This run uses the ASAP7 PDK with modified .lib files. The gates' delay, capacitance and power values were changed, so the results differ from those of the original ASAP7. The other PDK files (.lef, .gds, wire RC) are unchanged.

<file path="config.mk">
export PLATFORM = asap7
export DESIGN_NAME = program_sequencer
export DESIGN_NICKNAME = d
export VERILOG_FILES = /design/src/rtl/program_sequencer_pkg.sv /design/src/rtl/program_sequencer_seq_pc.sv /design/src/rtl/program_sequencer.sv
export SDC_FILE = /design/constraint.sdc
export NUM_CORES = 1
export LEC_CHECK = 0
export BUFFER_PORTS_ARGS = -buffer_cell BUFx2_ASAP7_75t_R
export CAP_MARGIN = 20
export CORE_MARGIN = 2.5
export CORE_UTILIZATION = 40
export CORNER = TC
export DETAILED_ROUTE_END_ITERATION = 12
export PLACE_DENSITY = 0.71
export REMOVE_ABC_BUFFERS = 1
export SYNTH_ARGS = -nofsm -noshare
export SYNTH_HDL_FRONTEND = slang
export SYNTH_SLANG_ARGS = --single-unit
export TC_NLDM_LIB_FILES = /design/modified/asap7sc7p5t_AO_RVT_TT_nldm_211120.lib /design/modified/asap7sc7p5t_INVBUF_RVT_TT_nldm_220122.lib /design/modified/asap7sc7p5t_OA_RVT_TT_nldm_211120.lib /design/modified/asap7sc7p5t_SIMPLE_RVT_TT_nldm_211120.lib /design/modified/asap7sc7p5t_SEQ_RVT_TT_nldm_220123.lib
</file>
<file path="constraint.sdc">
# times in ps, capacitances in fF
create_clock -name clk -period 910 [get_ports clk]
set_input_delay 182 -clock clk [delete_from_list [all_inputs] [get_ports clk]]
set_output_delay 182 -clock clk [all_outputs]
set_load 1 [all_outputs]
</file>
<file path="src/rtl/program_sequencer_pkg.sv">
// Shared definitions for program_sequencer: state encoding and ROM word field positions.
package program_sequencer_pkg;

  localparam logic [2:0] ST_IDLE  = 3'd0;
  localparam logic [2:0] ST_FETCH = 3'd1;
  localparam logic [2:0] ST_WAIT  = 3'd2;
  localparam logic [2:0] ST_ISSUE = 3'd3;
  localparam logic [2:0] ST_PAUSE = 3'd4;
  localparam logic [2:0] ST_DONE  = 3'd5;

  typedef enum logic [2:0] {
    IDLE  = ST_IDLE,
    FETCH = ST_FETCH,
    WAIT  = ST_WAIT,
    ISSUE = ST_ISSUE,
    PAUSE = ST_PAUSE,
    DONE  = ST_DONE
  } state_t;

  // ROM word is {opcode, operand}; operand is twice the opcode width.
  function automatic int opc_msb(input int w); return 3*w - 1; endfunction
  function automatic int opc_lsb(input int w); return 2*w;     endfunction
  function automatic int opr_msb(input int w); return 2*w - 1; endfunction
  function automatic int opr_lsb(input int w); return 0 * w;   endfunction

  localparam int DEF_DATA_WIDTH = 4;
  localparam int OPC_MSB = opc_msb(DEF_DATA_WIDTH);
  localparam int OPC_LSB = opc_lsb(DEF_DATA_WIDTH);
  localparam int OPR_MSB = opr_msb(DEF_DATA_WIDTH);
  localparam int OPR_LSB = opr_lsb(DEF_DATA_WIDTH);

endpackage

</file>
<file path="src/rtl/program_sequencer_seq_pc.sv">
// Program counter for program_sequencer: clear, +1, +2, modulo 2^WIDTH.
module seq_pc #(
  parameter int WIDTH = 5
) (
  input  logic             clk,
  input  logic             reset,
  input  logic             clr,
  input  logic             inc1,
  input  logic             inc2,
  output logic [WIDTH-1:0] pc
);

  always_ff @(posedge clk or negedge reset) begin
    if (!reset)    pc <= '0;
    else if (clr)  pc <= '0;
    else if (inc2) pc <= pc + WIDTH'(2);
    else if (inc1) pc <= pc + WIDTH'(1);
  end

endmodule

</file>
<file path="src/rtl/program_sequencer.sv">
// Instruction sequencer: fetches ROM words, issues them with a start strobe, handles skip/step/halt.
// Optional build macro SEQ_LOOP_EN: end-of-program wraps pc to 0 instead of finishing.
//
// state | meaning
// IDLE  | waiting for run after reset
// FETCH | ROM read issued at pc
// WAIT  | ROM data arrives, opcode/operand load
// ISSUE | start strobe, pc advance, end/halt decision
// PAUSE | single-step hold until step or halt_req
// DONE  | program finished, waiting for run
module program_sequencer
  import program_sequencer_pkg::*;
#(
  parameter int ROM_ADDRESS_WIDTH = 5,
  parameter int INPUT_DATA_WIDTH  = 4
) (
  input  logic                          clk,
  input  logic                          reset,
  input  logic                          run,
  input  logic                          halt_req,
  input  logic                          step_en,
  input  logic                          step,
  input  logic [ROM_ADDRESS_WIDTH-1:0]  last_addr,
  output logic [ROM_ADDRESS_WIDTH-1:0]  rom_addr,
  output logic                          rom_en,
  input  logic [3*INPUT_DATA_WIDTH-1:0] rom_data,
  input  logic                          skip,
  output logic [INPUT_DATA_WIDTH-1:0]   opcode,
  output logic [2*INPUT_DATA_WIDTH-1:0] operand,
  output logic                          start,
  output logic                          busy,
  output logic                          done
);

  localparam int OPC_HI = opc_msb(INPUT_DATA_WIDTH);
  localparam int OPC_LO = opc_lsb(INPUT_DATA_WIDTH);
  localparam int OPR_HI = opr_msb(INPUT_DATA_WIDTH);
  localparam int OPR_LO = opr_lsb(INPUT_DATA_WIDTH);

  state_t                         state, next_state;
  logic                           halt_flag;
  logic                           halt_set;
  logic                           load_word;
  logic                           pc_clr, pc_inc1, pc_inc2;
  logic [ROM_ADDRESS_WIDTH-1:0]   pc;
  logic [ROM_ADDRESS_WIDTH-1:0]   pc_plus1;
  logic                           end_of_prog;
  logic                           halt_any;

  seq_pc #(.WIDTH(ROM_ADDRESS_WIDTH)) u_pc (
    .clk  (clk),
    .reset(reset),
    .clr  (pc_clr),
    .inc1 (pc_inc1),
    .inc2 (pc_inc2),
    .pc   (pc)
  );

  assign pc_plus1    = pc + ROM_ADDRESS_WIDTH'(1);
  // A skip landing past last_addr must also end the program.
  assign end_of_prog = (pc == last_addr) || (skip && (pc_plus1 == last_addr));
  assign halt_any    = halt_req || halt_flag;

  always_ff @(posedge clk or negedge reset) begin
    if (!reset) begin
      state     <= IDLE;
      halt_flag <= 1'b0;
      opcode    <= '0;
      operand   <= '0;
    end else begin
      state <= next_state;
      if (next_state == DONE) halt_flag <= 1'b0;
      else if (halt_set)      halt_flag <= 1'b1;
      if (load_word) begin
        opcode  <= rom_data[OPC_HI:OPC_LO];
        operand <= rom_data[OPR_HI:OPR_LO];
      end
    end
  end

  always_comb begin
    next_state = state;
    halt_set   = 1'b0;
    load_word  = 1'b0;
    pc_clr     = 1'b0;
    pc_inc1    = 1'b0;
    pc_inc2    = 1'b0;
    case (state)
      IDLE, DONE: begin
        if (run) begin
          next_state = FETCH;
          pc_clr     = 1'b1;
        end
      end
      FETCH: begin
        halt_set   = halt_req;
        next_state = WAIT;
      end
      WAIT: begin
        halt_set   = halt_req;
        load_word  = 1'b1;
        next_state = ISSUE;
      end
      ISSUE: begin
        pc_inc1 = !skip;
        pc_inc2 = skip;
`ifdef SEQ_LOOP_EN
        if (halt_any) begin
          next_state = DONE;
        end else begin
          pc_clr     = end_of_prog;
          next_state = step_en ? PAUSE : FETCH;
        end
`else
        if (end_of_prog || halt_any) next_state = DONE;
        else if (step_en)            next_state = PAUSE;
        else                         next_state = FETCH;
`endif
      end
      PAUSE: begin
        if (halt_req)  next_state = DONE;
        else if (step) next_state = FETCH;
      end
      default: next_state = IDLE;
    endcase
  end

  assign rom_addr = pc;
  assign rom_en   = (state == FETCH);
  assign start    = (state == ISSUE);
  assign busy     = (state == FETCH) || (state == WAIT) || (state == ISSUE) || (state == PAUSE);
  assign done     = (state == DONE);

endmodule

</file>
<file path="asap7_excerpts/config.mk">
# Excerpt of asap7/config.mk
# The design's config.mk overrides what is set with ?=.
export DONT_USE_CELLS          = *x1p*_ASAP7* *xp*_ASAP7*
export DONT_USE_CELLS          += SDF* ICG*
export IO_PLACER_H             ?= M4
export IO_PLACER_V             ?= M5
export PLACE_DENSITY ?= 0.60
export MIN_ROUTING_LAYER       ?= M2
export MIN_CLK_ROUTING_LAYER   ?= M4
export MAX_ROUTING_LAYER       ?= M7
</file>
<file path="asap7_excerpts/tech.lef">
# Excerpt of asap7/lef/asap7_tech_1x_201209.lef
LAYER M1
  TYPE ROUTING ;
  DIRECTION VERTICAL ;
  PITCH 0.036 ;
  WIDTH 0.018 ;
END M1
LAYER M2
  TYPE ROUTING ;
  DIRECTION HORIZONTAL ;
  WIDTH 0.018 ;
  PITCH 0.045 0.036 ;
END M2
LAYER M3
  TYPE ROUTING ;
  DIRECTION VERTICAL ;
  PITCH 0.036 ;
  WIDTH 0.018 ;
END M3
LAYER M4
  TYPE ROUTING ;
  DIRECTION HORIZONTAL ;
  PITCH 0.048 ;
  WIDTH 0.024 ;
END M4
LAYER M5
  TYPE ROUTING ;
  DIRECTION VERTICAL ;
  PITCH 0.048 ;
  WIDTH 0.024 ;
END M5
LAYER M6
  TYPE ROUTING ;
  DIRECTION HORIZONTAL ;
  PITCH 0.064 ;
  WIDTH 0.032 ;
END M6
LAYER M7
  TYPE ROUTING ;
  DIRECTION VERTICAL ;
  PITCH 0.064 ;
  WIDTH 0.032 ;
  TYPE ROUTING ;
  DIRECTION VERTICAL ;
END M7
# Excerpt of asap7/lef/asap7sc7p5t_28_R_1x_220121a.lef
SITE asap7sc7p5t
  CLASS CORE ;
  SIZE 0.054 BY 0.270 ;
END asap7sc7p5t
</file>
<file path="asap7_excerpts/setRC.tcl">
# Excerpt of asap7/setRC.tcl
# Resistance in kohm and capacitance in fF, per um of wire. Final timing uses extracted values instead.
set_layer_rc -layer M2 -resistance 4.62311E-02 -capacitance 1.84542E-01
set_layer_rc -layer M3 -resistance 3.63251E-02 -capacitance 1.53955E-01
set_layer_rc -layer M4 -resistance 2.03083E-02 -capacitance 1.89434E-01
set_layer_rc -layer M5 -resistance 1.93005E-02 -capacitance 1.71593E-01
set_layer_rc -layer M6 -resistance 1.18619E-02 -capacitance 1.76146E-01
set_layer_rc -layer M7 -resistance 1.25311E-02 -capacitance 1.47030E-01
set_wire_rc -signal -resistance 3.23151E-02 -capacitance 1.73323E-01
set_wire_rc -clock -resistance 5.13971E-02 -capacitance 1.44549E-01
</file>
<file path="asap7_excerpts/modified/cells.lib">
/* modified .lib: these are not the original PDK's values */
/* Excerpt of the modified library that the flow read. It holds, for a selection of cell families,
   the type with the most total area after synthesis of the first run. It also covers part of the
   worst setup path after layout of the first run. Some of that path's arcs have their delay table,
   with only the index points near the path's slews and loads. Further tables are examples, with
   their first few index points only. Units and nominal conditions, the same in each file, are given
   once. Other cells, attributes and tables are omitted. */
/* /design/modified/asap7sc7p5t_AO_RVT_TT_nldm_211120.lib (modified) */
library (asap7sc7p5t_AO_RVT_TT_nldm_211120) {
  delay_model : table_lookup;
  capacitive_load_unit (1,ff);
  leakage_power_unit : "1pW";
  time_unit : "1ps";
  voltage_unit : "1V";
  nom_voltage : 0.7;
  lu_table_template (delay_template_7x7_x1) {
    variable_1 : input_net_transition;
    variable_2 : total_output_net_capacitance;
  }
  power_lut_template (power_template_7x7_x1) {
    variable_1 : input_transition_time;
    variable_2 : total_output_net_capacitance;
  }
  cell (AO21x1_ASAP7_75t_R) {
    area : 0.08748;
    leakage_power () {
      value : 87.3598;
    }
    pin (Y) {
      direction : output;
      function : "(A1 * A2) + (B)";
      max_capacitance : 46.08;
      timing () {
        related_pin : "A1";
        timing_sense : positive_unate;
        timing_type : combinational;
        cell_rise (delay_template_7x7_x1) {
          index_1 ("5, 10");
          index_2 ("0.72, 1.44");
          values ( \
            "12.2848, 14.696", \
            "13.1011, 15.5111" \
          );
        }
      }
      internal_power () {
        related_pin : "B";
        when : "(!A1 * !A2)";
        rise_power (power_template_7x7_x1) {
          index_1 ("5, 10");
          index_2 ("0.72, 1.44, 2.88");
          values ( \
            "0.0737826, 0.076742, 0.0791648", \
            "0.0707458, 0.073538, 0.0760499" \
          );
        }
      }
    }
    pin (A1) {
      direction : input;
      capacitance : 0.45594;
      rise_capacitance : 0.45594;
      fall_capacitance : 0.448933;
    }
    pin (A2) {
      direction : input;
      capacitance : 0.467416;
      rise_capacitance : 0.467416;
      fall_capacitance : 0.46708;
    }
    pin (B) {
      direction : input;
      capacitance : 0.468004;
      rise_capacitance : 0.462898;
      fall_capacitance : 0.468004;
    }
  }
}
/* /design/modified/asap7sc7p5t_INVBUF_RVT_TT_nldm_220122.lib (modified) */
library (asap7sc7p5t_INVBUF_RVT_TT_nldm_211120) {
  lu_table_template (delay_template_7x7_x1) {
    variable_1 : input_net_transition;
    variable_2 : total_output_net_capacitance;
  }
  cell (BUFx2_ASAP7_75t_R) {
    area : 0.0729;
    leakage_power () {
      value : 136.426;
    }
    pin (Y) {
      direction : output;
      function : "A";
      max_capacitance : 92.16;
      timing () {
        related_pin : "A";
        timing_sense : positive_unate;
        timing_type : combinational;
        cell_rise (delay_template_7x7_x1) {
          index_1 ("10, 20, 40");
          index_2 ("1.44, 2.88");
          values ( \
            "14.7718, 17.3342", \
            "17.322, 19.9017", \
            "21.5507, 24.2112" \
          );
        }
      }
    }
    pin (A) {
      direction : input;
      capacitance : 0.475508;
      rise_capacitance : 0.475508;
      fall_capacitance : 0.475465;
    }
  }
  cell (INVx1_ASAP7_75t_R) {
    area : 0.04374;
    leakage_power () {
      value : 45.0197;
    }
    pin (Y) {
      direction : output;
      function : "!A";
      max_capacitance : 46.08;
      timing () {
        related_pin : "A";
        timing_sense : negative_unate;
        timing_type : combinational;
        cell_rise (delay_template_7x7_x1) {
          index_1 ("80, 160");
          index_2 ("0.72, 1.44");
          values ( \
            "29.0956, 38.8102", \
            "39.42, 52.8605" \
          );
        }
      }
    }
    pin (A) {
      direction : input;
      capacitance : 0.681921;
      rise_capacitance : 0.681921;
      fall_capacitance : 0.681612;
    }
  }
}
/* /design/modified/asap7sc7p5t_OA_RVT_TT_nldm_211120.lib (modified) */
library (asap7sc7p5t_OA_RVT_TT_nldm_211120) {
  lu_table_template (delay_template_7x7_x1) {
    variable_1 : input_net_transition;
    variable_2 : total_output_net_capacitance;
  }
  cell (OA211x2_ASAP7_75t_R) {
    area : 0.11664;
    leakage_power () {
      value : 134.679;
    }
    pin (Y) {
      direction : output;
      function : "(A1 * B * C) + (A2 * B * C)";
      max_capacitance : 92.16;
      timing () {
        related_pin : "A1";
        timing_sense : positive_unate;
        timing_type : combinational;
        cell_rise (delay_template_7x7_x1) {
          index_1 ("5, 10, 20");
          index_2 ("1.44, 2.88");
          values ( \
            "21.3603, 24.7597", \
            "22.5044, 25.9081", \
            "25.0175, 28.4088" \
          );
        }
      }
    }
    pin (A1) {
      direction : input;
      capacitance : 0.497854;
      rise_capacitance : 0.492785;
      fall_capacitance : 0.497854;
    }
    pin (A2) {
      direction : input;
      capacitance : 0.527246;
      rise_capacitance : 0.526984;
      fall_capacitance : 0.527246;
    }
    pin (B) {
      direction : input;
      capacitance : 0.401688;
      rise_capacitance : 0.401688;
      fall_capacitance : 0.3953;
    }
    pin (C) {
      direction : input;
      capacitance : 0.412543;
      rise_capacitance : 0.412543;
      fall_capacitance : 0.403773;
    }
  }
}
/* /design/modified/asap7sc7p5t_SIMPLE_RVT_TT_nldm_211120.lib (modified) */
library (asap7sc7p5t_SIMPLE_RVT_TT_nldm_211120) {
  lu_table_template (delay_template_7x7_x1) {
    variable_1 : input_net_transition;
    variable_2 : total_output_net_capacitance;
  }
  power_lut_template (power_template_7x7_x1) {
    variable_1 : input_transition_time;
    variable_2 : total_output_net_capacitance;
  }
  cell (AND2x2_ASAP7_75t_R) {
    area : 0.08748;
    leakage_power () {
      value : 118.331;
    }
    pin (Y) {
      direction : output;
      function : "(A * B)";
      max_capacitance : 92.16;
      timing () {
        related_pin : "A";
        timing_sense : positive_unate;
        timing_type : combinational;
        cell_rise (delay_template_7x7_x1) {
          index_1 ("5, 10, 20");
          index_2 ("1.44, 2.88, 5.76");
          values ( \
            "21.78, 25.7962, 32.774", \
            "23.1376, 27.1417, 34.1464", \
            "25.7251, 29.7224, 36.7091" \
          );
        }
      }
    }
    pin (A) {
      direction : input;
      capacitance : 0.381828;
      rise_capacitance : 0.381828;
      fall_capacitance : 0.371381;
    }
    pin (B) {
      direction : input;
      capacitance : 0.415794;
      rise_capacitance : 0.41556;
      fall_capacitance : 0.415794;
    }
  }
  cell (NAND2x1_ASAP7_75t_R) {
    area : 0.08748;
    leakage_power () {
      value : 78.4625;
    }
    pin (Y) {
      direction : output;
      function : "(!A) + (!B)";
      max_capacitance : 46.08;
      timing () {
        related_pin : "A";
        timing_sense : negative_unate;
        timing_type : combinational;
        cell_rise (delay_template_7x7_x1) {
          index_1 ("5, 10");
          index_2 ("0.72, 1.44");
          values ( \
            "13.0751, 16.81", \
            "15.2365, 19.094" \
          );
        }
      }
    }
    pin (A) {
      direction : input;
      capacitance : 0.980281;
      rise_capacitance : 0.980281;
      fall_capacitance : 0.944431;
    }
    pin (B) {
      direction : input;
      capacitance : 0.980428;
      rise_capacitance : 0.978955;
      fall_capacitance : 0.980428;
    }
  }
  cell (NOR2x1_ASAP7_75t_R) {
    area : 0.08748;
    leakage_power () {
      value : 74.6771;
    }
    pin (Y) {
      direction : output;
      function : "(!A * !B)";
      max_capacitance : 46.08;
      timing () {
        related_pin : "A";
        timing_sense : negative_unate;
        timing_type : combinational;
        cell_rise (delay_template_7x7_x1) {
          index_1 ("5, 10");
          index_2 ("0.72, 1.44, 2.88");
          values ( \
            "13.2945, 17.3134, 25.2307", \
            "15.4483, 19.4989, 27.4574" \
          );
        }
      }
    }
    pin (A) {
      direction : input;
      capacitance : 1.00136;
      rise_capacitance : 0.963743;
      fall_capacitance : 1.00136;
    }
    pin (B) {
      direction : input;
      capacitance : 1.01718;
      rise_capacitance : 1.01718;
      fall_capacitance : 1.01471;
    }
  }
  cell (OR3x1_ASAP7_75t_R) {
    area : 0.08748;
    leakage_power () {
      value : 57.2962;
    }
    pin (Y) {
      direction : output;
      function : "(A) + (B) + (C)";
      max_capacitance : 46.08;
      timing () {
        related_pin : "A";
        timing_sense : positive_unate;
        timing_type : combinational;
        cell_fall (delay_template_7x7_x1) {
          index_1 ("20, 40");
          index_2 ("5.76, 11.52");
          values ( \
            "65.7895, 91.2566", \
            "73.2234, 98.7329" \
          );
        }
      }
    }
    pin (A) {
      direction : input;
      capacitance : 0.591509;
      rise_capacitance : 0.591509;
      fall_capacitance : 0.589412;
    }
    pin (B) {
      direction : input;
      capacitance : 0.553062;
      rise_capacitance : 0.541743;
      fall_capacitance : 0.553062;
    }
    pin (C) {
      direction : input;
      capacitance : 0.553348;
      rise_capacitance : 0.540973;
      fall_capacitance : 0.553348;
    }
  }
  cell (TIEHIx1_ASAP7_75t_R) {
    area : 0.04374;
    leakage_power () {
      value : 0.517331;
    }
    pin (H) {
      direction : output;
      function : "1";
    }
  }
  cell (XNOR2x2_ASAP7_75t_R) {
    area : 0.16038;
    leakage_power () {
      value : 156.114;
    }
    pin (Y) {
      direction : output;
      function : "(A * B) + (!A * !B)";
      max_capacitance : 92.16;
      timing () {
        related_pin : "A";
        timing_sense : positive_unate;
        timing_type : combinational;
        when : "B";
        cell_rise (delay_template_7x7_x1) {
          index_1 ("5, 10");
          index_2 ("1.44, 2.88");
          values ( \
            "21.6738, 25.3315", \
            "22.8165, 26.4738" \
          );
        }
      }
      internal_power () {
        related_pin : "B";
        when : "!A";
        rise_power (power_template_7x7_x1) {
          index_1 ("5, 10, 20");
          index_2 ("1.44, 2.88");
          values ( \
            "0.440722, 0.447776", \
            "0.437159, 0.44392", \
            "0.431912, 0.438673" \
          );
        }
      }
    }
    pin (A) {
      direction : input;
      capacitance : 0.826757;
      rise_capacitance : 0.823134;
      fall_capacitance : 0.826757;
    }
    pin (B) {
      direction : input;
      capacitance : 0.799296;
      rise_capacitance : 0.799296;
      fall_capacitance : 0.710404;
    }
  }
}
/* /design/modified/asap7sc7p5t_SEQ_RVT_TT_nldm_220123.lib (modified) */
library (asap7sc7p5t_SEQ_RVT_TT_nldm_220123) {
  lu_table_template (delay_template_7x7) {
    variable_1 : input_net_transition;
    variable_2 : total_output_net_capacitance;
  }
  power_lut_template (passive_power_template_7x1) {
    variable_1 : input_transition_time;
  }
  cell (DFFASRHQNx1_ASAP7_75t_R) {
    area : 0.37908;
    leakage_power () {
      value : 227.958;
    }
    pin (QN) {
      direction : output;
      function : "IQN";
      max_capacitance : 46.08;
      timing () {
        related_pin : "CLK";
        timing_sense : non_unate;
        timing_type : rising_edge;
        cell_rise (delay_template_7x7) {
          index_1 ("20, 40");
          index_2 ("2.88, 5.76");
          values ( \
            "96.0286, 115.35", \
            "103.665, 122.992" \
          );
        }
      }
    }
    pin (CLK) {
      direction : input;
      capacitance : 0.481415;
      rise_capacitance : 0.481415;
      fall_capacitance : 0.47954;
      internal_power () {
        when : "(!D * !RESETN * !SETN * !QN)";
        rise_power (passive_power_template_7x1) {
          index_1 ("5, 10");
          values ( \
            "0.253663, 0.250903" \
          );
        }
      }
    }
    pin (D) {
      direction : input;
      capacitance : 0.584146;
      rise_capacitance : 0.584146;
      fall_capacitance : 0.581105;
    }
    pin (RESETN) {
      direction : input;
      capacitance : 0.769382;
      rise_capacitance : 0.769382;
      fall_capacitance : 0.766817;
    }
    pin (SETN) {
      direction : input;
      capacitance : 1.12263;
      rise_capacitance : 1.12033;
      fall_capacitance : 1.12263;
    }
    ff (IQN,IQNN) {
      clear : "!SETN";
      clocked_on : "CLK";
      next_state : "!D";
      preset : "!RESETN";
    }
  }
}
</file>
(results with the modified .lib)
Word-level counts from Yosys, hierarchy flattened:

Index checks and enable logic that the tools add are counted.

* bits in registers: 21
* bits of input ports: 24
* output and inout port bits: 21
* word-level logic and storage cells: 45

* add/sub/neg operators: 2
* equality and inequality tests: 8
* multiplexer cells: 17
* reduce and logical (&&, ||, !) cells: 13

Operator list (count)
* $mux W3: 5
* $mux W5: 3
* $pmux W3 S5: 1
* $eq A5 B5 Y1: 2
* $eq A3 B3 Y1 const B: 3
* $mux W1: 8
* $eq A3 B2 Y1 const B: 2
* $logic_or A1 B1 Y1: 6
* $add A5 B1 Y5 const B: 1
* $add A5 B2 Y5 const B: 1
* $reduce_or A2 Y1: 2
* $eq A3 B1 Y1 const B: 1
* $logic_not A3 Y1: 1
* $reduce_bool A3 Y1: 1
* $reduce_bool A2 Y1: 1
* $logic_and A1 B1 Y1: 1
* $logic_not A1 Y1: 1

Logic depth before layout (Yosys ltp):

Gate-level depths: netlist of the first run.

* depth in word-level cells: 9
* gate-level depth with buffers: 6
* mapped depth without buffers: 5

Modules after synthesis:

Synthesis of the first run repeated with hierarchy kept, for this count alone.

* cells, all modules: 145
* area total of the unflattened synthesis: 18.677 um^2

By module, submodules not included
* program_sequencer: instances 1, cells an instance 114, area an instance 14.551 um^2, sequential area each 6.065 um^2
* seq_pc: instances 1, cells an instance 31, area an instance 4.126 um^2, sequential area each 1.895 um^2

Least setup slack after synthesis of the first run:

No wires, ideal clock.

* path type: flip-flop to output port
* from: register state[2]
* to: output port start
* data arrival time: 203.0 ps
* required time: 728.0 ps
* path slack: 525.0 ps
* cell stages (with the launch flop): 5
* path buffers: 1
* cell sequence: DFFASRHQNx1 -> INVx4 -> OR3x1 -> BUFx6f -> INVx1

* cells in the longest elaborated chain, start to end: 1

RTL lines
* start, declared: line program_sequencer.sv:40 `state_t state, next_state;`
* start signal, assigned: line program_sequencer.sv:71 `state <= next_state;`
* $eq A3 B2 Y1: line program_sequencer.sv:130 `assign start = (state == ISSUE);`
* end, declared: line program_sequencer.sv:30 `output logic start,`

No other way between the ends.

Worst setup path after layout of the first run:

Ends and elaborated chain as after synthesis.

Cells and area after synthesis of the first run, for the excerpt's cell types:

Cells by type
* DFFASRHQNx1: count 21, total area 7.961 um^2
* XNOR2x2: count 7, total area 1.123 um^2
* AO21x1: count 12, total area 1.050 um^2
* INVx1: count 23, total area 1.006 um^2
* AND2x2: count 11, total area 0.962 um^2
* OR3x1: count 9, total area 0.787 um^2
* OA211x2: count 5, total area 0.583 um^2
* NAND2x1: count 4, total area 0.350 um^2
* BUFx2: count 4, total area 0.292 um^2
* NOR2x1: count 2, total area 0.175 um^2
* TIEHIx1: count 1, total area 0.044 um^2
* other types (18): count 38, total area 4.214 um^2
* total: count 137, total area 18.546 um^2

Cell delays on the worst setup path of the routed design of the first run:

Loads are pin plus wire capacitance. Wire resistance can move a delay away from a plain table lookup.

* path type: flip-flop to output port
* clock arrival at the launching flip-flop: 34.7 ps

Arc by arc
* DFFASRHQNx1: arc CLK -> QN, transitions rise -> rise, input wire delay 0.0 ps, input slew 26.9 ps, load 5.59 fF, arc delay 116.7 ps, arrival at the output 151.4 ps
* INVx4: arc A -> Y, transitions rise -> fall, input wire delay 0.2 ps, input slew 86.5 ps, load 3.27 fF, arc delay 24.5 ps, arrival at the output 176.2 ps
* OR3x1: arc A -> Y, transitions fall -> fall, input wire delay 0.2 ps, input slew 30.0 ps, load 8.86 fF, arc delay 82.2 ps, arrival at the output 258.6 ps
* INVx1: arc A -> Y, transitions fall -> rise, input wire delay 2.0 ps, input slew 93.3 ps, load 0.55 fF, arc delay 28.3 ps, arrival at the output 288.9 ps
* BUFx2: arc A -> Y, transitions rise -> rise, input wire delay 0.0 ps, input slew 32.7 ps, load 1.23 fF, arc delay 19.6 ps, arrival at the output 308.5 ps

* data arrival time: 308.6 ps
* required time: 728.0 ps
* path slack: 419.4 ps

(results with the modified .lib)
==> results of run 1 <==
sequential cells by signal, summed over array words and instances (netlist names):
register   count
opcode         4
state          3
halt_flag      1
operand        8
u_pc.pc        5
cell type report:
| class | instances | area, sq um |
|---|---|---|
| Tie cell | 21 | 0.919 |
| Timing Repair Buffer | 44 | 3.21 |
| Clock buffer | 4 | 0.321 |
| Fill cell | 270 | 20.1 |
| Sequential cell | 21 | 7.96 |
| Multi-Input combinational cell | 82 | 8.65 |
| Inverter | 26 | 1.22 |
| Tap cell | 48 | 1.40 |
cell families (layout without fill, tap and decap cells):
family / count (synthesis) / in the layout / synth area share
simple gates: 47 / 47 / 0.239
compound gates: 26 / 26 / 0.149
other cells: 1 / 21 / 0.00236
buf+inv: 33 / 74 / 0.102
xor+xnor: 9 / 9 / 0.0786
flops: 21 / 21 / 0.429
through the flow:
step / power, mW / hold WS, ps / setup WS [ps]
after CTS: 0.132 / 83.0 / 419
after global placement: 0.119 / 84.2 / 470
after global routing: 0.138 / 85.9 / 404
after floorplan: 0.0998 / 88.5 / 494
final: 0.130 / 82.8 / 419
after detailed placement: 0.120 / 84.9 / 469
placed cells by master (no fill, tap or decap), types with 2 or more instances in the layout:
| master | instances |
|---|---|
| AND3x1 | 9 |
| OA21x2 | 3 |
| OAI21x1 | 5 |
| AO21x1 | 12 |
| DFFASRHQNx1 | 21 |
| AND2x2 | 11 |
| NOR2x1 | 2 |
| TIEHIx1 | 21 |
| OA211x2 | 5 |
| OR2x2 | 3 |
| XNOR2x2 | 7 |
| OR5x1 | 2 |
| OR3x1 | 9 |
| NAND2x1 | 4 |
| INVx1 | 23 |
| BUFx2 | 47 |
| OR4x1 | 3 |
worst paths after layout:
| check | startpoint | endpoint | slack, ps |
|---|---|---|---|
| max | state[2] | start | 419 |
| max in group asynchronous | reset | operand[6] | 751 |
| max reg2reg | state[2] | u_pc.pc[4] | 537 |
| min reg2reg | operand[6] | operand[6] | 83 |
| min | operand[6] | operand[6] | 83 |
| min in group asynchronous | reset | halt_flag | 131 |
report_power, final:
| part | switching, mW | internal (mW) | leakage [nW] |
|---|---|---|---|
| clock | 0.00785 | 0.00419 | 0.324 |
| combinational | 0.0333 | 0.0347 | 10.0 |
| sequential | 0.0103 | 0.0398 | 2.76 |
worst register-to-register path, stage by stage, from the launching register on:
cell and delay, ps:
DFFASRHQNx1 117, INVx4 25, OR3x1 82, OR5x1 89
XNOR2x1 17, AND2x4 23
Yosys cell counts:
master,count,area (sq um)
XNOR2x1,1,0.175
OR4x1,3,0.306
XNOR2x2,7,1.12
INVx3,1,0.0729
NOR3x1,1,0.160
OR5x1,2,0.233
XOR2x2,1,0.160
OR3x1,9,0.787
AND3x2,1,0.102
AND3x1,9,0.787
INVx1,23,1.01
OA211x2,5,0.583
OAI21x1,5,0.583
OR2x2,3,0.262
AND2x2,11,0.962
NAND3x1,1,0.160
DFFASRHQNx1,21,7.96
BUFx3,1,0.0875
BUFx2,4,0.292
AND2x4,1,0.146
BUFx6f,2,0.292
NOR2x1,2,0.175
OA21x2,3,0.306
NAND2x1,4,0.350
INVx2,1,0.0583
TIEHIx1,1,0.0437
INVx4,1,0.0875
AO211x2,1,0.233
AO21x1,12,1.05
per-layer routing:
layer  GRT usage  up-vias  wire (um)
M1             -      540          -
M2        0.0748      710        161
M3        0.0616       76        161
M4        0.0237       22         51
M5        0.0154        0         28
M6             0        0          0
M7             0        -          0
==> results by group, run 1 <==
GRT
  – Largest net degree at the start of global routing: 22
  – GR Overflow Total: 0
  – First-pass GRT wire length: 628 um
  – Total global routing track utilization: 0.0355
  – Vias in the first global route: 1277

Clock network
  – Buffer type at the clock tree root: BUFx2
  – Number of H-tree branching levels: 1
  – Sinks on the clock net: 21
  – Clock tree from TritonCTS: done
  – PostCTS Resize Cnt: 0
  – Count of hold-fix buffers inserted at cts: 0
  – Clock-pin slew on the worst setup and hold paths: 27 ps
  – Number of clock buffers inserted by TritonCTS: 3
  – Clock tree buffer depth: 2
  – Clock latency reported for the late side of the worst-skew pair: 35 ps
  – Post-CTS setup buffer count: 0

Detailed routing
  – 1st-iter DRT viols: 29
  – Routed vias/inst: 5.48
  – Via Count: 1348
  – Detailed-routing iteration count for the pre-antenna-repair pass: 3
  – Remaining design rule violation count: 0
  – Number of routed nets with antenna violations: 0
  – Wirelength per Cell: 1.63 um
  – Detailed-route wire length: 402 um

Setup path
  – Logic depth of the worst setup path including buffers: 4
  – Type of the setup path with the least slack: reg2out
  – Buffers plus inverters on the worst setup path: 3
  – WP data arrival: 309 ps
  – Path depth of the worst reg2reg path: 5
  – Peak per-stage delay on the critical path: 117 ps
  – Kind of cell with the highest combined delay on the critical path: flip-flops
  – Critical-path cell list: INVx4 > OR3x1 > INVx1 > BUFx2
  – Maximum fanout along the worst path: 10
  – Crit path required time: 728 ps
  – Critical path startpoint category: flip-flop
  – Cell with the biggest individual delay on the critical path: DFFASRHQNx1
  – Kind of capture point of the worst setup path: output port

Power and ir drop
  – IR drop worst, VDD: 0.942 mV
  – Lkg Pwr: 13.1 nW
  – Total power per unit cell area: 5500 nW/um^2

Placed design
  – Placed cell count: 242
  – Routability cong.: 0.509
  – Area after DPL: 23.4 sq um
  – I/O Buffers: 44
  – HPWL Detailed: 341 um

Yosys
  – Synthesized area: 18.5 sq um
  – Gate count after technology mapping: 137
  – Register bit total from synthesis: 21
  – Proportion of synthesized chip area in sequential cells: 0.429
  – YS warnings: 1
  – Number of different library cells in the post-synthesis netlist: 29
  – Average cell area after synthesis: 0.135 sq um

Layout
  – Design Area, Final: 23.7 sq um
  – Utilization after layout: 0.541
  – Area added between synthesis and finish: 27.7%
  – Non-filler instance count after layout: 246
  – Layout cell share with drive strength beyond 1: 0.424
  – Number of diodes: 0
  – Total number of nets in the final design: 223

STA
  – Number of hold violations in the final report: 0
  – Count of final max-slew check failures: 0
  – Clock period minus worst slack: 491 ps
  – Skew final: 2.97 ps
  – Final period utilization: 0.539
  – Number of failing setup endpoints in the final timing report: 0
  – Unrepaired setup endpoints after global routing: false
  – Measured slew at the worst slew-check pin: 128 ps
  – Worst relative slew slack: 0.599
  – F_max: 2.04 GHz
  – Setup Total Neg Slack: 0 ps

Die
  – Width of the chip: 11.8 um
  – Std-Cell Rows: 24
  – Die Height: 11.8 um
  – Floorplan Core Area: 43.7 sq um
  – Floorplan die area: 139 sq um
  – Initial cell density of the core: 0.424
  – IO Count: 45

Status
  – Run status: completed

Min path
  – Worst hold stages: 2
  – HP Class: reg2reg

Flow run
  – Count of maximum capacitance violations: 0
(Power assumes the default switching activity.)
==> run 2, diff against run 1 <==
--- a/config.mk
+++ b/config.mk
@@ -5,13 +5,14 @@
 export SDC_FILE = /design/constraint.sdc
 export NUM_CORES = 1
 export LEC_CHECK = 0
+export ABC_AREA = 1
 export BUFFER_PORTS_ARGS = -buffer_cell BUFx2_ASAP7_75t_R
 export CAP_MARGIN = 20
 export CORE_MARGIN = 2.5
 export CORE_UTILIZATION = 40
 export CORNER = TC
 export DETAILED_ROUTE_END_ITERATION = 12
-export PLACE_DENSITY = 0.71
+export PLACE_DENSITY = 0.7
 export REMOVE_ABC_BUFFERS = 1
 export SYNTH_ARGS = -nofsm -noshare
 export SYNTH_HDL_FRONTEND = slang
==> constraint.sdc (replaced) <==
# times in ps, capacitances in fF
create_clock -name clk -period 515 [get_ports clk]
set_input_delay 103 -clock clk [delete_from_list [all_inputs] [get_ports clk]]
set_output_delay 103 -clock clk [all_outputs]
set_load 1 [all_outputs]
(results with the modified .lib)
==> results by group, run 2 <==
Status
  – Run status: completed

STA
  – Setup Total Neg Slack: 0 ps
  – Clock period minus worst slack: 376 ps
  – Final period utilization: 0.731
  – Worst relative slew slack: 0.683
  – Unrepaired setup endpoints after global routing: false
  – Count of final max-slew check failures: 0
  – F_max: 2.66 GHz
  – Measured slew at the worst slew-check pin: 101 ps
  – Number of hold violations in the final report: 0
  – Skew final: 3.42 ps
  – Number of failing setup endpoints in the final timing report: 0

Yosys
  – Cell with the most instances after synthesis: INVx1
  – Gate count after technology mapping: 144
  – Top cell type's share of synthesized area: 0.406
  – Register bit total from synthesis: 21
  – Synthesized area: 19.6 sq um
  – Main area contributors after synthesis: DFFASRHQNx1 (41%), AO21x1 (7.6%), NOR2x1 (6.3%)
  – Fraction of registers with async set/reset: 1.00
  – Number of different library cells in the post-synthesis netlist: 26
  – Cell type contributing the most total cell area after synthesis: DFFASRHQNx1
  – Top cells by count, synth: INVx1 (26), DFFASRHQNx1 (21), AO21x1 (17)
  – Proportion of synthesized chip area in sequential cells: 0.406
  – Average cell area after synthesis: 0.136 sq um
  – Primary FF master, synth: DFFASRHQNx1
  – YS warnings: 1

Layout
  – Area added between synthesis and finish: 25.1%
  – Total number of nets in the final design: 229
  – Number of diodes: 0
  – Largest registers: operand x8, u_pc.pc x5, opcode x4
  – Most common library cell in the layout ignoring fill and taps: BUFx2
  – Layout cell share with drive strength beyond 1: 0.358
  – Register with the highest flop count: operand
  – Largest register FFs: 8
  – Highest-count cells in the layout ignoring fill and taps: BUFx2 (47), INVx1 (26), DFFASRHQNx1 (21), TIEHIx1 (21), AO21x1 (17)
  – Design Area, Final: 24.5 sq um
  – Non-filler instance count after layout: 254

Power and ir drop
  – Lkg Pwr: 13.1 nW
  – Total power per unit cell area: 9790 nW/um^2
  – IR drop worst, VDD: 1.36 mV

Setup path
  – Maximum fanout along the worst path: 5
  – Peak per-stage delay on the critical path: 104 ps
  – Cell with the biggest individual delay on the critical path: DFFASRHQNx1
  – Crit path required time: 412 ps
  – Critical path startpoint category: flip-flop
  – Type of the setup path with the least slack: reg2out
  – Critical-path cell list: INVx2 > AND3x1 > OR2x2 > OR3x1 > BUFx2
  – WP data arrival: 273 ps
  – Kind of capture point of the worst setup path: output port

GRT
  – First-pass GRT wire length: 639 um
  – Total global routing track utilization: 0.0340
  – Vias in the first global route: 1283
  – GR Overflow Total: 0
  – Largest net degree at the start of global routing: 26

Detailed routing
  – Remaining design rule violation count: 0
  – Detailed-routing iteration count for the pre-antenna-repair pass: 2
  – Number of routed nets with antenna violations: 0
  – Routed vias/inst: 5.22
  – Wirelength per Cell: 1.57 um
  – Via Count: 1327
  – 1st-iter DRT viols: 39
  – Detailed-route wire length: 398 um

Placed design
  – Placed cell count: 250
  – Area after DPL: 24.2 sq um
  – Routability cong.: 0.530
  – HPWL Detailed: 348 um
  – I/O Buffers: 44

Die
  – Floorplan Core Area: 46.7 sq um
  – Die Height: 12.0 um
  – Floorplan die area: 144 sq um
  – IO Count: 45
  – Std-Cell Rows: 25
  – Initial cell density of the core: 0.420
  – Width of the chip: 12.0 um

Clock network
  – Clock-pin slew on the worst setup and hold paths: 29 ps
  – Clock tree buffer depth: 2
  – Buffer type at the clock tree root: BUFx2
  – Count of hold-fix buffers inserted at cts: 0
  – Clock tree from TritonCTS: done
  – Sinks on the clock net: 21
  – Number of H-tree branching levels: 1
  – Number of clock buffers inserted by TritonCTS: 3
  – Clock latency reported for the late side of the worst-skew pair: 36 ps
  – Post-CTS setup buffer count: 0
  – PostCTS Resize Cnt: 0

Min path
  – HP Class: in2async

Flow run
  – Count of maximum capacitance violations: 0
-- run 2: layout make-up --
type / instances / area [sq um]
fill: 273 / 22.1
inverter: 30 / 1.37
timing repair buffer: 45 / 3.30
sequential: 21 / 7.96
tap: 50 / 1.46
tie: 21 / 0.919
clock inverter: 1 / 0.0583
multi-input combinational: 83 / 9.24
clock buffer: 3 / 0.219
-- run 2: power by group --
part	leakage [nW]	internal, mW	switching, mW	total (mW)
Sequential	2.74	0.0700	0.0214	0.0914
Combinational	10.1	0.0616	0.0668	0.128
Clock	0.250	0.00522	0.0151	0.0203
Total	13.1	0.137	0.103	0.240
-- run 2: path summary, 6_finish.rpt --
check | from | endpoint | slack, ps | cells past startpoint
max in group asynchronous | reset | u_pc.pc[4] | 437 | 1
max | state[1] | busy | 139 | 5
min in group clk | rom_data[10] | opcode[2] | 65 | 2
min reg2reg | halt_flag | halt_flag | 90 | 3
min | reset | operand[1] | 51 | 1
max reg2reg | u_pc.pc[1] | halt_flag | 232 | 6
-- run 2: metrics by stage --
| stage | hold WS (ps) | total power, mW | utilization | setup WS (ps) |
|---|---|---|---|---|
| floorplan | 74.0 | 0.187 | - | 96.9 |
| global placement | 95.1 | 0.222 | 0.520 | 191 |
| detailed placement | 94.2 | 0.224 | 0.520 | 188 |
| CTS | 51.2 | 0.243 | 0.526 | 138 |
| global route | 49.9 | 0.254 | 0.526 | 126 |
| finish | 51.3 | 0.240 | 0.526 | 139 |
-- run 2: routing by layer --
metal  wire length (um)  GRT usage  vias to the layer above  part of all wire
M1                    -          -                      545                 -
M2                  160     0.0703                      692              0.40
M3                  152     0.0547                       74              0.38
M4                   69     0.0327                       16              0.17
M5                   15     0.0113                        0             0.038
M6                    0          0                        0                 0
M7                    0          0                        -                 0
-- run 2: critical path, delay by kind of cell, from the launching register on --
family | cells | cell delay (ps)
simple gates | 3 | 97
buf+inv | 2 | 35
flops | 1 | 104
-- run 2: logic make-up after synthesis --
logic type	after synthesis	share of synthesized area
buf+inv	39	0.120
compound gates	38	0.214
simple gates	36	0.184
flops	21	0.406
xor+xnor	9	0.0737
other cells	1	0.00223
==> run 3, diff against run 2 <==
--- a/config.mk
+++ b/config.mk
@@ -12,7 +12,7 @@
 export CORE_UTILIZATION = 40
 export CORNER = TC
 export DETAILED_ROUTE_END_ITERATION = 12
-export PLACE_DENSITY = 0.7
+export PLACE_DENSITY = 0.73
 export REMOVE_ABC_BUFFERS = 1
 export SYNTH_ARGS = -nofsm -noshare
 export SYNTH_HDL_FRONTEND = slang
==> constraint.sdc (replaced) <==
# times in ps, capacitances in fF
create_clock -name clk -period 310 [get_ports clk]
set_input_delay 62 -clock clk [delete_from_list [all_inputs] [get_ports clk]]
set_output_delay 62 -clock clk [all_outputs]
set_load 1 [all_outputs]
(results with the modified .lib)
==> results by group, run 3 (same netlist as run 2, synthesis figures left out) <==
Setup path
  – Critical-path cell list: BUFx3 > INVx2 > AND3x1 > OR2x2 > OR3x1 > BUFx3
  – Crit path required time: 248 ps
  – Cell mode on critical path: BUFx3
  – Kind of capture point of the worst setup path: output port
  – Peak per-stage delay on the critical path: 79 ps
  – Kind of cell with the highest combined delay on the critical path: simple AND/OR/NAND/NOR gates
  – WP data arrival: 251 ps
  – Path depth of the worst reg2reg path: 7
  – Logic depth of the worst setup path including buffers: 6
  – Maximum fanout along the worst path: 5
  – Buffers plus inverters on the worst setup path: 3
  – Critical path startpoint category: flip-flop
  – Type of the setup path with the least slack: reg2out
  – Cell with the biggest individual delay on the critical path: DFFASRHQNx1

STA
  – Number of failing setup endpoints in the final timing report: 1
  – Setup ws final: -2.66 ps
  – Count of final max-slew check failures: 0
  – Unrepaired setup endpoints after global routing: true
  – F_max: 3.20 GHz
  – Final period utilization: 1.01
  – Worst relative slew slack: 0.775
  – Number of hold violations in the final report: 0
  – Skew final: 3.37 ps
  – Measured slew at the worst slew-check pin: 71.9 ps
  – Clock period minus worst slack: 313 ps

Detailed routing
  – Total M4 wirelength after detailed routing: 68 um
  – Detailed-routing iteration count for the pre-antenna-repair pass: 2
  – M3 routed wirelength: 157 um
  – M2 routed wirelength after detailed routing: 154 um
  – 1st-iter DRT viols: 90
  – Wirelength per Cell: 1.54 um
  – Number of routed nets with antenna violations: 0
  – Detailed-route wire length: 401 um
  – Via Count: 1356
  – Remaining design rule violation count: 0
  – Routed vias/inst: 5.20

Clock network
  – Clock tree from TritonCTS: done
  – Number of H-tree branching levels: 1
  – Clock-pin slew on the worst setup and hold paths: 28 ps
  – Clock tree buffer depth: 2
  – Sinks on the clock net: 21
  – Clock latency reported for the late side of the worst-skew pair: 36 ps
  – Buffer type at the clock tree root: BUFx2
  – Count of hold-fix buffers inserted at cts: 0
  – Number of clock buffers inserted by TritonCTS: 3

Layout
  – Largest registers: operand x8, u_pc.pc x5, opcode x4
  – Layout cell share with drive strength beyond 1: 0.379
  – Most common library cell in the layout ignoring fill and taps: BUFx2
  – Register with the highest flop count: operand
  – Design Area, Final: 25.2 sq um
  – Total number of nets in the final design: 236
  – Highest-count cells in the layout ignoring fill and taps: BUFx2 (46), INVx1 (26), DFFASRHQNx1 (21), TIEHIx1 (21), AO21x1 (17)
  – Number of diodes: 0
  – Largest register FFs: 8
  – Area added between synthesis and finish: 28.3%

Placed design
  – Routability cong.: 0.538
  – I/O Buffers: 44
  – Post-placement setup slack: 22.7 ps
  – HPWL Detailed: 355 um
  – Area after DPL: 24.4 sq um

Power and ir drop
  – IR drop worst, VDD: 2.60 mV
  – Total power per unit cell area: 16500 nW/um^2
  – Lkg Pwr: 14.0 nW

GRT
  – GR Overflow Total: 0
  – Vias in the first global route: 1344
  – First-pass GRT wire length: 641 um
  – Largest net degree at the start of global routing: 26
  – Total global routing track utilization: 0.0344

Die
  – Die Height: 12.0 um
  – Floorplan Core Area: 46.7 sq um
  – Floorplan die area: 144 sq um
  – IO Count: 45
  – Std-Cell Rows: 25
  – Width of the chip: 12.0 um
  – Initial cell density of the core: 0.420

Status
  – Run status: finished with violations
  – Failing checks: setup timing

Min path
  – HP Class: in2async

Flow run
  – Count of maximum capacitance violations: 0
[run 3: changes by cell type in the layout (fill, tap and decap cells not counted)]
cell / previous run / this run
BUFx2: 47 / 46
BUFx3: 1 / 9
[run 3: per-layer routing]
layer,vias to the layer above,share of wire,global-route usage
M3,75,0.39,0.0563
M5,0,0.050,0.0124
M4,20,0.17,0.0332
M7,-,0,0
M6,0,0,0
M1,559,-,-
M2,702,0.38,0.0690
[run 3: worst paths after layout]
check / startpoint / slack [ps] / to
max: state[1] / -3 / busy
min: reset / 10 / operand[3]
max reg2reg: state[0] / 46 / u_pc.pc[4]
min reg2reg: halt_flag / 95 / halt_flag
max in group asynchronous: reset / 272 / u_pc.pc[0]
min in group clk: rom_data[4] / 25 / operand[4]
[run 3: cell type report]
cell class / instances / area, sq um
fillers: 265 / 21.5
multi-input cells: 83 / 9.24
flip-flops and latches: 21 / 7.96
repair buffers: 52 / 3.92
well taps: 50 / 1.46
inverters: 30 / 1.37
tie cells: 21 / 0.919
clock buffers: 3 / 0.219
clock inverters: 1 / 0.0583
[run 3: metrics by stage]
stage	hold WS, ps	instances	total power [mW]	TNS (ps)	util
after floorplan	33.0	155	0.311	-105	-
after global placement	59.4	252	0.372	0	0.523
after detailed placement	59.9	252	0.376	0	0.523
after CTS	11.0	261	0.421	-2.87	0.539
after global routing	9.36	261	0.439	-14.8	0.539
final	10.3	261	0.415	-2.66	0.539
[run 3: report_power, final]
group / switching, mW / internal [mW]
Sequential: 0.0242 / 0.116
Clock: 0.0243 / 0.00866
Combinational: 0.126 / 0.116
Total: 0.175 / 0.241
[run 3: repair_timing]
item	4_1_cts	5_1_grt
pin swaps	1	0
setup buffers	5	0
setup endpoints to repair	1	1
gates resized for setup	1	0
